[src/rtl/chacha20_pkg.sv]
// Shared types and helpers for the ChaCha20 word-stream blocks.
package chacha20_pkg;

  localparam int unsigned WORD_W         = 32;
  localparam int unsigned BYTES_PER_WORD = 4;

  typedef enum logic [1:0] {
    ST_IDLE,
    ST_ACCEPT,
    ST_DRAIN,
    ST_DONE
  } pack_state_t;

  // Byte-keep masks, MSB-aligned: first byte of the word lives in lane 3
  localparam logic [3:0] KEEP_1 = 4'b1000;
  localparam logic [3:0] KEEP_2 = 4'b1100;
  localparam logic [3:0] KEEP_3 = 4'b1110;
  localparam logic [3:0] KEEP_4 = 4'b1111;

  // Map number of valid bytes in a word (1..4) to its keep mask
  function automatic logic [3:0] keep_for(input logic [2:0] nbytes);
    case (nbytes)
      3'd1:    return KEEP_1;
      3'd2:    return KEEP_2;
      3'd3:    return KEEP_3;
      default: return KEEP_4;
    endcase
  endfunction

endpackage

[src/rtl/chacha20_skid_fifo.sv]
// Two-entry valid/ready FIFO; head entry always sits in 'head' so the
// output is a plain register and is stable while the consumer stalls.
module chacha20_skid_fifo #(
  parameter int unsigned W = 37
) (
  input  logic         clk,
  input  logic         rst_n,
  input  logic [W-1:0] in_data,
  input  logic         in_valid,
  output logic         in_ready,
  output logic [W-1:0] out_data,
  output logic         out_valid,
  input  logic         out_ready,
  output logic [1:0]   count
);

  logic [W-1:0] head;
  logic [W-1:0] tail;
  logic         push;
  logic         pop;

  assign in_ready  = (count != 2'd2);
  assign out_valid = (count != 2'd0);
  assign push      = in_valid && in_ready;
  assign pop       = out_valid && out_ready;
  assign out_data  = head;

  // Storage and occupancy; a pop from a full FIFO shifts tail into head
  always_ff @(posedge clk or negedge rst_n) begin
    if (!rst_n) begin
      head  <= '0;
      tail  <= '0;
      count <= '0;
    end else begin
      if (pop) begin
        if (count == 2'd2)
          head <= tail;
        else if (push)
          head <= in_data;
      end else if (push) begin
        if (count == 2'd0)
          head <= in_data;
        else
          tail <= in_data;
      end
      count <= count + 2'(push) - 2'(pop);
    end
  end

endmodule

[src/rtl/chacha20_word_packer.sv]
// Packs a byte stream MSB-first into 32-bit words with keep/last and
// reports message completion and total byte count.
module chacha20_word_packer
  import chacha20_pkg::*;
#(
  parameter logic [7:0]  PAD_BYTE = 8'h00,
  parameter int unsigned CNT_W    = 32
) (
  input  logic             clk,
  input  logic             rst_n,
  input  logic             start,
  input  logic [7:0]       in_data,
  input  logic             in_valid,
  input  logic             in_last,
  output logic             in_ready,
  output logic [31:0]      word_data,
  output logic             word_valid,
  output logic             word_last,
  output logic [3:0]       word_keep,
  input  logic             word_ready,
  output logic             busy,
  output logic             done,
  output logic [CNT_W-1:0] byte_count
);

  localparam int unsigned FIFO_W = WORD_W + 1 + BYTES_PER_WORD;

  pack_state_t               state;
  pack_state_t               state_nxt;
  logic [1:0]                lane_idx;
  logic [23:0]               acc;
  logic                      in_fire;
  logic                      word_push;
  logic                      word_pop;
  logic                      fifo_in_ready;
  logic [1:0]                fifo_count;
  logic [WORD_W-1:0]         push_word;
  logic [BYTES_PER_WORD-1:0] push_keep;
  logic [FIFO_W-1:0]         fifo_in;
  logic [FIFO_W-1:0]         fifo_out;

  assign in_fire   = in_valid && in_ready;
  assign word_push = in_fire && ((lane_idx == 2'd3) || in_last);
  assign word_pop  = word_valid && word_ready;
  assign push_keep = keep_for({1'b0, lane_idx} + 3'd1);
  assign fifo_in   = {push_word, in_last, push_keep};
  assign {word_data, word_last, word_keep} = fifo_out;

  // Assemble the outgoing word from held lanes, the current byte and padding
  always_comb begin
    case (lane_idx)
      2'd0:    push_word = {in_data, PAD_BYTE, PAD_BYTE, PAD_BYTE};
      2'd1:    push_word = {acc[23:16], in_data, PAD_BYTE, PAD_BYTE};
      2'd2:    push_word = {acc[23:8], in_data, PAD_BYTE};
      default: push_word = {acc, in_data};
    endcase
  end

  // State register
  always_ff @(posedge clk or negedge rst_n) begin
    if (!rst_n)
      state <= ST_IDLE;
    else
      state <= state_nxt;
  end

  // Next-state and status outputs; in_ready uses registered FIFO occupancy only
  always_comb begin
    state_nxt = state;
    in_ready  = 1'b0;
    busy      = 1'b0;
    done      = 1'b0;
    case (state)
      ST_IDLE: begin
        if (start)
          state_nxt = ST_ACCEPT;
      end
      ST_ACCEPT: begin
        busy     = 1'b1;
        in_ready = fifo_in_ready;
        if (in_fire && in_last)
          state_nxt = ST_DRAIN;
      end
      ST_DRAIN: begin
        busy = 1'b1;
        if ((fifo_count == 2'd0) || ((fifo_count == 2'd1) && word_pop))
          state_nxt = ST_DONE;
      end
      default: begin
        done      = 1'b1;
        state_nxt = ST_IDLE;
      end
    endcase
  end

  // Lane accumulator and byte counter; lane 3 never needs storing because
  // the fourth byte always completes and pushes the word directly
  always_ff @(posedge clk or negedge rst_n) begin
    if (!rst_n) begin
      lane_idx   <= '0;
      acc        <= '0;
      byte_count <= '0;
    end else if ((state == ST_IDLE) && start) begin
      lane_idx   <= '0;
      acc        <= '0;
      byte_count <= '0;
    end else if (in_fire) begin
      byte_count <= byte_count + CNT_W'(1);
      if (word_push) begin
        lane_idx <= '0;
        acc      <= '0;
      end else begin
        lane_idx <= lane_idx + 2'd1;
        case (lane_idx)
          2'd0:    acc[23:16] <= in_data;
          2'd1:    acc[15:8]  <= in_data;
          default: acc[7:0]   <= in_data;
        endcase
      end
    end
  end

  chacha20_skid_fifo #(
    .W(FIFO_W)
  ) u_fifo (
    .clk      (clk),
    .rst_n    (rst_n),
    .in_data  (fifo_in),
    .in_valid (word_push),
    .in_ready (fifo_in_ready),
    .out_data (fifo_out),
    .out_valid(word_valid),
    .out_ready(word_ready),
    .count    (fifo_count)
  );

endmodule

[config.mk]
export PLATFORM = asap7
export DESIGN_NAME = chacha20_word_packer
export DESIGN_NICKNAME = d
export VERILOG_FILES = /design/src/rtl/chacha20_pkg.sv /design/src/rtl/chacha20_skid_fifo.sv /design/src/rtl/chacha20_word_packer.sv
export SDC_FILE = /design/constraint.sdc
export NUM_CORES = 1
export LEC_CHECK = 0
export ABC_AREA = 1
export BUFFER_PORTS_ARGS = -buffer_cell BUFx2_ASAP7_75t_R
export CAP_MARGIN = 0
export CELL_PAD_IN_SITES_DETAIL_PLACEMENT = 0
export CELL_PAD_IN_SITES_GLOBAL_PLACEMENT = 1
export CORE_ASPECT_RATIO = 0.6
export CORE_UTILIZATION = 25
export CORNER = TC
export CTS_CLUSTER_DIAMETER = 5
export CTS_CLUSTER_SIZE = 14
export DETAILED_ROUTE_END_ITERATION = 10
export PLACE_DENSITY = 0.58
export SYNTH_ARGS = -nofsm -noshare
export SYNTH_HDL_FRONTEND = slang
export SYNTH_SLANG_ARGS = --single-unit
[constraint.sdc]
# times in ps, capacitances in fF
create_clock -name clk -period 270 [get_ports clk]
set_input_delay 54 -clock clk [delete_from_list [all_inputs] [get_ports clk]]
set_output_delay 54 -clock clk [all_outputs]
set_load 1 [all_outputs]
==> summary.md, run 1 <==
| Metric | Value |
|---|---|
| CTS tree | `built` |
| Violated checks | `negative setup slack` |
| Cells along the critical path | `BUFx3 > NAND2x2 > NOR2x2 > NAND2x2 > NOR2x2 > NAND2x2 > BUFx6f > BUFx12f > NOR2x1 > AO21x2` |
| DR DRC count | `0` |
| Placer Congestion | `0.545` |
| Vias | `between 9000 and 10000` |
| Largest net degree at the start of global routing | `43` |
| Cell mode on critical path | `NAND2x2` |
| Vias/cell | `~6.5` |
| Fraction of layout cells with a size suffix above 1 | `0.362` |
| Crit path launch | `state[1]` |
| 1st-pass router iterations | `4` |
| Routed wire length per instance | `roughly 2.3 um` |
| MaxCap Viol Count | `0` |
| Crit-path max FO | `8` |
| Final Instance Count excl. Fillers | `about 1400` |
| Final period util | `1.07` |
| R2R Path End | `u_fifo.tail[33]` |
| Die ar. | `about 570 um2` |
| Sequential share of the synthesized area | `0.429` |
| DR iter-0 viols | `166` |
| Die Y | `19.0 um` |
| Fmax | `between 3 and 4 GHz` |
| Internal power | `around 2.2 mW` |
| Post-synthesis cell count | `a little under 900` |
| Min-delay worst type | `in2async` |
| Width of the die | `slightly above 30 um` |
| RSZ-0062 raised after global routing | `true` |
| Setup crit end kind | `register` |
| Htree depth | `4` |
| Clock share of power | `0.226` |
| Number of global-route vias before repair | `about 7600` |
| Worst Tran Pin Value | `roughly 120 ps` |
| Post-synthesis register bit count | `roughly 140` |
| Placeable Area | `473 um2` |
| Final ANT Viol Nets | `0` |
| Switching part of the total power | `0.388` |
| Clock latency on the worst-skew pair | `between 80 and 90 ps` |
| Count of pins over their slew limit | `0` |
| VDD IR max | `between 7 and 8 mV` |
| Post-route minimum period | `around 290 ps` |
| Yosys warns | `1` |
| CP top delay family | `simple AND/OR/NAND/NOR gates` |
| Leak Pwr | `roughly 140 nW` |
| Final setup fails | `between 90 and 100` |
| Worst-path clk slew | `12 ps` |
| Comb power frac | `0.501` |
| R2R cell count | `10` |
| Final net count | `between 1000 and 1500` |
| GRT Resource Usage Total | `0.0656` |
| Grt ovf | `0` |
| Rel. slew slack | `0.626` |
| Fin. Hold Viols | `0` |
| Run status | `finished with violations` |
| Worst R2R Start | `state[1]` |
| Flop pwr share | `0.273` |
| Root buffer cell | `BUFx8` |
| Critical path's slowest cell | `DFFASRHQNx1` |
| Dpl hpwl | `~2300 um` |
| Cells after DPL | `about 1300` |
| P_sw | `~1.4 mW` |
| # IOs | `87` |
| Critical path class | `reg2reg` |
| Row count | `between 60 and 70` |
| Total CTS buffers | `17` |
| Clock Skew | `approximately 7 ps` |
| Routed wl M4 | `around 240 um` |
| CP required | `about 340 ps` |
| Ant. Diodes | `0` |
| Clock sinks | `136` |
| Arr. time, crit path | `around 360 ps` |
| Critical Path Max Stage Delay | `60 ps` |
| Initial core utilization | `0.254` |
| PwrDens | `about 22000 nW/um2` |
| Reg2reg setup slack | `-20 ps` |
| Routed wl M3 | `1290 um` |
| CP endpoint | `u_fifo.tail[33]` |
| Startpoint types | `register` |
| Global-route wire length before repair | `approximately 4600 um` |
| Routed length on M2 | `~1600 um` |
| Clock buffer depth | `2` |
| Fill cells | `between 2000 and 2500` |
| Total Wirelength | `around 3200 um` |
| Average size of a mapped cell | `between 0.1 and 0.15 um2` |
| Port buffer count | `between 80 and 90` |
| Area growth syn-to-layout | `36.0%` |
| Worst Path Buf+Inv | `3` |
| Min setup slack post-route | `-19.7 ps` |
| Post-Syn Area | `about 120 um2` |
| Setup TNS Final | `-957 ps` |
| Critical path depth in cells | `10` |
| Unique cell type count in the Yosys netlist | `37` |
cells in the mapped netlist (all sizes together):
cell / n / area (um2)
AOI22: 8 / 1.17
XOR2: 4 / 0.642
AND3: 31 / 2.71
AO221: 1 / 0.146
AO22: 8 / 1.05
AND2: 29 / 2.54
AOI21: 50 / 5.83
NAND2: 128 / 11.4
OA21: 33 / 3.37
AOI221: 1 / 0.204
AOI211: 1 / 0.175
AND4: 1 / 0.102
TIEHI: 1 / 0.0437
OR3: 3 / 0.262
OAI22: 2 / 0.292
NAND3: 13 / 2.08
OA22: 1 / 0.146
NOR2: 135 / 12.2
AO21: 41 / 3.72
XNOR2: 1 / 0.160
NOR3: 14 / 2.38
INV: 123 / 5.61
BUF: 46 / 4.90
DFFASRHQN: 136 / 51.6
OAI21: 64 / 7.46
through the flow:
| stage | hold slack [ps] | worst slack, ps | instance area (um2) | utilization | power, mW |
|---|---|---|---|---|---|
| finish | 9.41 | -19.7 | 163 | 0.345 | 3.57 |
| global route | 7.14 | -29.8 | 163 | 0.345 | 3.71 |
| CTS | 7.07 | -24.2 | 152 | 0.322 | 3.30 |
| detailed placement | 56.5 | -6.78 | 141 | 0.299 | 2.37 |
| global placement | 56.2 | -6.13 | 141 | 0.299 | 2.37 |
| floorplan | 32.8 | -42.0 | 127 | - | 2.00 |
sequential cells by signal (all words and copies together) (netlist names):
register / cells
u_fifo.tail: 37
u_fifo.count: 2
u_fifo.out_data: 37
state: 2
byte_count: 32
acc: 24
lane_idx: 2
worst min path at each step:
| stage | cells past startpoint | startpoint | slack, ps | endpoint |
|---|---|---|---|---|
| 6_report | 2 | rst_n | 9 | byte_count[26] |
| 5_1_grt | 2 | rst_n | 7 | byte_count[26] |
| 4_1_cts | 2 | rst_n | 7 | byte_count[26] |
| 3_5_place_dp | 1 | u_fifo.out_data[1] | 56 | u_fifo.out_data[1] |
| 3_3_place_gp | 1 | acc[14] | 56 | acc[14] |
| 2_1_floorplan | 0 | rst_n | 33 | acc[0] |
final cells by class:
cell class | count | area (um2) | share of cell area
tie cells | 136 | 5.95 | 0.0364
inverters | 123 | 5.73 | 0.0351
flip-flops and latches | 136 | 51.6 | 0.316
clock buffers | 24 | 6.49 | 0.0397
clock inverters | 8 | 0.714 | 0.00437
multi-input cells | 569 | 63.3 | 0.387
repair buffers | 240 | 25.1 | 0.153
well taps | 156 | 4.55 | 0.0279
layer usage:
layer | share of wire | vias up | GRT usage
M1 | - | 3317 | -
M2 | 0.50 | 5226 | 0.185
M3 | 0.40 | 462 | 0.102
M4 | 0.074 | 86 | 0.0214
M5 | 0.027 | 0 | 0.0176
M6 | 0 | 0 | 0
M7 | 0 | - | 0
worst reg2reg max path: cells and delay by family (launching register included):
family                 cells  stage delay [ps]
flip-flops                 1               60
AO/OA/AOI/OAI              1               26
buffers and inverters      3               77
AND/OR/NAND/NOR            6              118
power groups by stage:
stage	logic [mW]	registers, mW	clock network, mW
2_1_floorplan	1.02	0.979	0
3_3_place_gp	1.39	0.984	0
3_5_place_dp	1.39	0.985	0
4_1_cts	1.51	0.972	0.823
5_1_grt	1.88	0.988	0.845
6_report	1.79	0.976	0.809
timing repair:
item | CTS | global route
setup buffers | 19 | 27
pin swaps | 14 | 31
endpoints found under the setup margin | 48 | 118
resized for setup | 47 | 135
cloned | 2 | 16
endpoints found under the hold margin | 31 | 0
hold buffers | 1 | 0
cell families (layout without fill, tap and decap cells):
group	count (synthesis)	after routing	share of synthesized area
AND/OR/NAND/NOR	354	354	0.280
AO/OA/AOI/OAI	210	210	0.196
buffers and inverters	169	395	0.0875
flip-flops	136	136	0.429
XOR/XNOR	5	5	0.00668
other	1	136	0.000364
cells in the final DEF, fill, tap and decap left out, types with 2 or more instances in the layout:
cell type    netlist  final
AND2x2            29     22
AND2x4             0      7
AND3x1            31     30
AO21x1            32     32
AO21x2             9      9
AO22x1             8      8
AOI21x1           50     50
AOI22x1            8      8
BUFx10             0      2
BUFx12f            5     18
BUFx16f            0     16
BUFx2             30     83
BUFx3              3    103
BUFx6f             7     36
BUFx8              0      5
DFFASRHQNx1      136    136
INVx1            116    112
INVx2              3      4
INVx3              2      8
INVx5              1      4
INVx6              1      2
NAND2x1          125     84
NAND2x2            3     44
NAND3x1           13      7
NAND3x2            0      6
NOR2x1           129    100
NOR2x2             6     35
NOR3x1            13     13
OA21x2            33     33
OAI21x1           64     64
OAI22x1            2      2
OR3x1              3      3
TIEHIx1            1    136
XOR2x2             4      4
Power figures use the tool's default switching activity.
==> run 2, diff against run 1 <==
--- a/config.mk
+++ b/config.mk
@@ -16,7 +16,7 @@
 export CTS_CLUSTER_DIAMETER = 5
 export CTS_CLUSTER_SIZE = 14
 export DETAILED_ROUTE_END_ITERATION = 10
-export PLACE_DENSITY = 0.58
+export PLACE_DENSITY_LB_ADDON = 0.2
 export SYNTH_ARGS = -nofsm -noshare
 export SYNTH_HDL_FRONTEND = slang
 export SYNTH_SLANG_ARGS = --single-unit
==> run 2 against run 1 <==
Effect of this change:
- the flow still finishes with violations (negative setup slack)
- global-route usage grew 0.18 points
- first-iteration DRC count shrank 33%
- critical path depth shrank 7
- clock skew shrank 0.43 ps
- design area grew 0.49%
- sequential power grew 0.6%
- total power shrank 1.6%
- core utilization grew 0.17 points
- combinational power shrank 2%
- fmax shrank 2.7%
- count of clock-buffer cells in the layout grew 2
- critical endpoint is now busy
- largest power group unchanged
- highest routed layer unchanged
==> summary.md, run 2 (same netlist as run 1, synthesis figures left out) <==
| Metric | Value |
|---|---|
| Run status | `finished with violations (unchanged)` |
| Violated checks | `negative setup slack (unchanged)` |
| Largest net degree at the start of global routing | `34 (was 43)` |
| VDD IR max | `8.36 mV (was 7.89 mV)` |
| Final Instance Count excl. Fillers | `1393 (was 1392)` |
| Routed length on M2 | `1770 um (was 1620 um)` |
| Clock sinks | `136 (unchanged)` |
| Clock latency on the worst-skew pair | `81 ps (about the same)` |
| Area growth syn-to-layout | `36.7% (was 36.0%)` |
| Fin. Hold Viols | `0 (unchanged)` |
| Htree depth | `4 (unchanged)` |
| Clock buffer depth | `2 (unchanged)` |
| Routed wl M3 | `1260 um (was 1290 um)` |
| Min-delay worst type | `in2reg (was in2async)` |
| Die ar. | `575 um2 (unchanged)` |
| Cells along the critical path | `BUFx3 > XOR2x2 > BUFx3 (was BUFx3 > NAND2x2 > NOR2x2 > NAND2x2 > NOR2x2 > NAND2x2 > BUFx6f > BUFx12f > NOR2x1 > AO21x2)` |
| Count of pins over their slew limit | `0 (unchanged)` |
| Cell mode on critical path | `BUFx3 (was NAND2x2)` |
| CP required | `216 ps (was 339 ps)` |
| Min setup slack post-route | `-27.7 ps (was -19.7 ps)` |
| Crit-path max FO | `4 (was 8)` |
| Critical Path Max Stage Delay | `74 ps (was 60 ps)` |
| Final period util | `1.10 (was 1.07)` |
| CP top delay family | `flip-flops (was simple AND/OR/NAND/NOR gates)` |
| Root buffer cell | `BUFx8 (unchanged)` |
| Critical path depth in cells | `3 (was 10)` |
| Worst-path clk slew | `12 ps (about the same)` |
| Clock Skew | `6.55 ps (was 6.99 ps)` |
| Placeable Area | `473 um2 (unchanged)` |
| Worst hold path stage count | `3` |
| DR DRC count | `0 (unchanged)` |
| Arr. time, crit path | `244 ps (was 359 ps)` |
| Power consumption | `3.52 mW (was 3.57 mW)` |
| Fraction of layout cells with a size suffix above 1 | `0.361 (was 0.362)` |
| Ant. Diodes | `0 (unchanged)` |
| Post-route minimum period | `298 ps (was 290 ps)` |
| Dpl hpwl | `2320 um (was 2310 um)` |
| # IOs | `87 (unchanged)` |
| Routed wl M4 | `231 um (was 240 um)` |
| Worst Tran Pin Value | `87.8 ps (was 120 ps)` |
| Startpoint types | `register (unchanged)` |
| Total Wirelength | `3350 um (was 3240 um)` |
| Hold WS | `15.4 ps (was 9.41 ps)` |
| Setup crit end kind | `output port (was register)` |
| Number of global-route vias before repair | `7523 (was 7646)` |
| Most frequent cells in the layout | `DFFASRHQNx1 (136), TIEHIx1 (136), INVx1 (112), NOR2x1 (106), BUFx2 (90) (was DFFASRHQNx1 (136), TIEHIx1 (136), INVx1 (112), BUFx3 (103), NOR2x1 (100))` |
| R2R cell count | `10 (unchanged)` |
| Final net count | `1239 (was 1237)` |
| Port buffer count | `86 (unchanged)` |
| Final ANT Viol Nets | `0 (unchanged)` |
| Vias | `8981 (was 9091)` |
| Setup TNS Final | `-1849 ps (was -957 ps)` |
| Cells after DPL | `1297 (was 1299)` |
| Placer Congestion | `0.549 (was 0.545)` |
| Total CTS buffers | `17 (unchanged)` |
| Row count | `62 (unchanged)` |
| Critical path's slowest cell | `DFFASRHQNx1 (unchanged)` |
| 1st-pass router iterations | `5 (was 4)` |
| Vias/cell | `6.45 (was 6.53)` |
| DR iter-0 viols | `112 (was 166)` |
| Initial core utilization | `0.254 (unchanged)` |
| Leak Pwr | `142 nW (was 139 nW)` |
| GRT Resource Usage Total | `0.0674 (was 0.0656)` |
| MaxCap Viol Count | `0 (unchanged)` |
| RSZ-0062 raised after global routing | `true (unchanged)` |
| Critical path class | `reg2out (was reg2reg)` |
| CTS tree | `built (unchanged)` |
| Fmax | `3.36 GHz (was 3.45 GHz)` |
| Rel. slew slack | `0.726 (was 0.626)` |
| Routed wire length per instance | `2.40 um (was 2.33 um)` |
| Final setup fails | `119 (was 97)` |
| PwrDens | `21400 nW/um2 (was 21900 nW/um2)` |
| Worst Path Buf+Inv | `2 (was 3)` |
| Width of the die | `30.3 um (unchanged)` |
| Grt ovf | `0 (unchanged)` |
| Global-route wire length before repair | `4640 um (was 4570 um)` |
| Die Y | `19.0 um (unchanged)` |
run 2: changes by cell type in the layout (fill, tap and decap cells not counted), sizes merged:
cell,previous run,this run
INV,131,128
NAND2,128,129
BUF,264,267
run 2: worst min-delay path, delay by kind of cell:
family,cells,cell delay (ps)
AOI/OAI and AO/OA,1,11
buffers and inverters,1,21
and+or+nand+nor,1,21
run 2: final cells by class:
type,count,area (um2)
clock buffers,26,6.53
inverters,123,5.74
fillers,2361,309
tie cells,136,5.95
well taps,156,4.55
multi-input cells,570,63.5
flip-flops and latches,136,51.6
clock inverters,5,0.423
repair buffers,241,25.8
run 2: stage by stage:
stage	instance area (um2)	setup slack, ps	utilization
final	164	-27.7	0.347
after global routing	164	-36.7	0.347
after CTS	155	-31.9	0.327
after detailed placement	142	-4.88	0.300
after global placement	142	-5.50	0.300
after floorplan	127	-42.0	-
run 2: what timing repair did:
item / in CTS / in global routing
hold endpoints to repair: 20 / 0
hold buffers: 3 / 0
pin swaps: 22 / 25
endpoints found under the setup margin: 75 / 131
setup buffers: 19 / 26
resized for setup: 71 / 116
cloned: 8 / 14
run 2: power by group:
| group | internal [mW] | switching [mW] |
|---|---|---|
| Sequential | 0.838 | 0.143 |
| Combinational | 0.806 | 0.940 |
| Clock | 0.507 | 0.281 |
run 2: worst paths after layout:
path | slack [ps] | from | end
min in group asynchronous | 16 | rst_n | byte_count[13]
worst max register to register | -27 | u_fifo.count[0] | acc[0]
worst min register to register | 55 | u_fifo.out_data[9] | u_fifo.out_data[9]
worst max-delay path | -28 | state[1] | busy
max in group asynchronous | 159 | rst_n | u_fifo.tail[31]
worst min-delay path | 15 | in_last | u_fifo.tail[4]
run 2: metal layers:
| layer | vias to the layer above | share of wire | global-route usage |
|---|---|---|---|
| M5 | 0 | 0.026 | 0.0166 |
| M4 | 81 | 0.069 | 0.0225 |
| M7 | - | 0 | 0 |
| M2 | 5183 | 0.53 | 0.195 |
| M1 | 3319 | - | - |
| M6 | 0 | 0 | 0 |
| M3 | 398 | 0.38 | 0.100 |
==> run 3, diff against run 2 <==
--- a/config.mk
+++ b/config.mk
@@ -6,7 +6,6 @@
 export NUM_CORES = 1
 export LEC_CHECK = 0
 export ABC_AREA = 1
-export BUFFER_PORTS_ARGS = -buffer_cell BUFx2_ASAP7_75t_R
 export CAP_MARGIN = 0
 export CELL_PAD_IN_SITES_DETAIL_PLACEMENT = 0
 export CELL_PAD_IN_SITES_GLOBAL_PLACEMENT = 1
@@ -16,6 +15,7 @@
 export CTS_CLUSTER_DIAMETER = 5
 export CTS_CLUSTER_SIZE = 14
 export DETAILED_ROUTE_END_ITERATION = 10
+export DONT_BUFFER_PORTS = 1
 export PLACE_DENSITY_LB_ADDON = 0.2
 export SYNTH_ARGS = -nofsm -noshare
 export SYNTH_HDL_FRONTEND = slang
==> run 3 against run 2 <==
Effect of this change:
- non-clock buffer count fell by 107
- the run ends with negative hold slack, negative setup slack unresolved
- largest cell class unchanged
- highest routed layer unchanged
- largest power group unchanged
- first-iteration DRC count grew 7.1%
- final cell count decreased by 7.6%
- critical endpoint is now byte_count[18]
- sequential power is 0.8% lower
==> summary.md, run 3 (same netlist as run 1, synthesis figures left out) <==
| Metric | Value |
|---|---|
| Worst-path clk slew | `13 ps (was 12 ps)` |
| Crit-path max FO | `13 (was 4)` |
| Global-route wire length before repair | `4590 um (was 4640 um)` |
| DR DRC count | `0 (unchanged)` |
| CP required | `329 ps (was 216 ps)` |
| Root buffer cell | `BUFx8 (unchanged)` |
| Final ANT Viol Nets | `0 (unchanged)` |
| Initial core utilization | `0.254 (unchanged)` |
| Setup TNS Final | `-1302 ps (was -1849 ps)` |
| Count of pins over their slew limit | `0 (unchanged)` |
| Port buffer count | `0 (was 86)` |
| Internal power | `2.03 mW (was 2.15 mW)` |
| Clock sinks | `136 (unchanged)` |
| Clock buffer depth | `2 (unchanged)` |
| Fmax | `3.44 GHz (was 3.36 GHz)` |
| Clock Skew | `6.62 ps (was 6.55 ps)` |
| Final net count | `1132 (was 1239)` |
| Switching part of the total power | `0.400 (was 0.388)` |
| Die ar. | `575 um2 (unchanged)` |
| Dpl hpwl | `2250 um (was 2320 um)` |
| Vias/cell | `6.51 (was 6.45)` |
| Worst Tran Pin Value | `272 ps (was 87.8 ps)` |
| Arr. time, crit path | `350 ps (was 244 ps)` |
| Power consumption | `3.38 mW (was 3.52 mW)` |
| Min-delay worst type | `in2async (was in2reg)` |
| Clock share of power | `0.237 (was 0.224)` |
| R2R cell count | `10 (unchanged)` |
| MaxCap Viol Count | `0 (unchanged)` |
| Row count | `62 (unchanged)` |
| Htree depth | `4 (unchanged)` |
| 1st-pass router iterations | `4 (was 5)` |
| Run status | `finished with violations (unchanged)` |
| Ant. Diodes | `0 (unchanged)` |
| Clock latency on the worst-skew pair | `81 ps (about the same)` |
| Final Instance Count excl. Fillers | `1287 (was 1393)` |
| Leak Pwr | `122 nW (was 142 nW)` |
| Placement Setup Slack | `-15.2 ps (was -4.88 ps)` |
| DR iter-0 viols | `120 (was 112)` |
| Fin. Hold Viols | `5 (was 0)` |
| Rel. slew slack | `0.149 (was 0.726)` |
| Vias | `8373 (was 8981)` |
| GRT Resource Usage Total | `0.0673 (was 0.0674)` |
| Most frequent cells in the layout | `DFFASRHQNx1 (136), TIEHIx1 (136), INVx1 (114), NOR2x1 (101), NAND2x1 (95) (was DFFASRHQNx1 (136), TIEHIx1 (136), INVx1 (112), NOR2x1 (106), BUFx2 (90))` |
| Comb power frac | `0.474 (was 0.497)` |
| Placer Congestion | `0.536 (was 0.549)` |
| Setup crit end kind | `register (was output port)` |
| Width of the die | `30.3 um (unchanged)` |
| VDD IR max | `8.35 mV (was 8.36 mV)` |
| Final period util | `1.08 (was 1.10)` |
| Min setup slack post-route | `-20.4 ps (was -27.7 ps)` |
| CTS tree | `built (unchanged)` |
| Post-route minimum period | `290 ps (was 298 ps)` |
| Total Wirelength | `3200 um (was 3350 um)` |
| Routed wire length per instance | `2.49 um (was 2.40 um)` |
| Flop pwr share | `0.289 (was 0.279)` |
| P_sw | `1.35 mW (was 1.36 mW)` |
| Number of global-route vias before repair | `7154 (was 7523)` |
| Cells after DPL | `1221 (was 1297)` |
| Fill cells | `2334 (was 2361)` |
| Final setup fails | `121 (was 119)` |
| Critical path class | `reg2reg (was reg2out)` |
| Fraction of layout cells with a size suffix above 1 | `0.288 (was 0.361)` |
| Total CTS buffers | `17 (unchanged)` |
| # IOs | `87 (unchanged)` |
| Violated checks | `negative hold slack, negative setup slack (was negative setup slack)` |
| Grt ovf | `0 (unchanged)` |
| Placeable Area | `473 um2 (unchanged)` |
| Hold WS | `-0.456 ps (was 15.4 ps)` |
| Startpoint types | `register (unchanged)` |
| Largest net degree at the start of global routing | `137 (was 34)` |
| Area growth syn-to-layout | `27.2% (was 36.7%)` |
| Die Y | `19.0 um (unchanged)` |
| RSZ-0062 raised after global routing | `true (unchanged)` |
| PwrDens | `22100 nW/um2 (was 21400 nW/um2)` |
[run 3: final timing paths]
check	from	end	slack [ps]
setup / recovery	state[0]	byte_count[18]	-20
max in group asynchronous	rst_n	u_fifo.out_data[30]	171
setup reg to reg	state[0]	byte_count[18]	-20
hold / removal	rst_n	byte_count[14]	-0.5
min in group clk	in_data[2]	u_fifo.tail[23]	7
hold reg to reg	u_fifo.out_data[1]	u_fifo.out_data[1]	55
[run 3: per-layer routing]
metal | wire length (um) | vias to the layer above | GRT usage
M6 | 0 | 0 | 0
M7 | 0 | - | 0
M5 | 92 | 0 | 0.0168
M1 | - | 3110 | -
M3 | 1260 | 303 | 0.105
M4 | 195 | 87 | 0.0236
M2 | 1650 | 4873 | 0.188
[run 3: what timing repair did]
item | 4_1_cts | 5_1_grt
setup endpoints to repair | 76 | 127
hold buffers | 11 | 0
hold endpoints to repair | 172 | 0
gates cloned | 7 | 4
pin swaps | 8 | 17
setup buffers | 9 | 7
[run 3: final cells by class]
class                           count  area, um2  share of cell area
Clock buffer                       21       5.99              0.0392
Clock inverter                     11       1.25             0.00821
Inverter                          123       5.69              0.0372
Multi-Input combinational cell    570       62.2               0.407
Sequential cell                   136       51.6               0.337
Tap cell                          156       4.55              0.0298
Tie cell                          136       5.95              0.0389
Timing Repair Buffer              134       15.6               0.102
[run 3: critical path, cell delays in order (launching register included)]
cell and delay, ps:
DFFASRHQNx1 64, INVx2 15, NAND2x2 14, BUFx6f 21
NOR3x2 17, BUFx3 39, BUFx12f 29, NAND2x1 11
OAI21x1 13, AND2x2 20, AND2x2 19
[run 3: per-stage QoR]
stage	utilization	hold WS, ps	area (um2)
3_3_place_gp	0.287	40.9	136
5_1_grt	0.323	2.94	153
3_5_place_dp	0.287	40.9	136
6_report	0.323	-0.456	153
4_1_cts	0.313	0.130	148
2_1_floorplan	-	32.8	127
[run 3: power groups by stage]
stage / Sequential [mW] / Combinational [mW] / Clock [mW]
5_1_grt: 0.989 / 1.69 / 0.836
3_3_place_gp: 0.988 / 1.31 / 0
6_report: 0.974 / 1.60 / 0.802
2_1_floorplan: 0.979 / 1.02 / 0
3_5_place_dp: 0.988 / 1.32 / 0
4_1_cts: 0.975 / 1.46 / 0.817
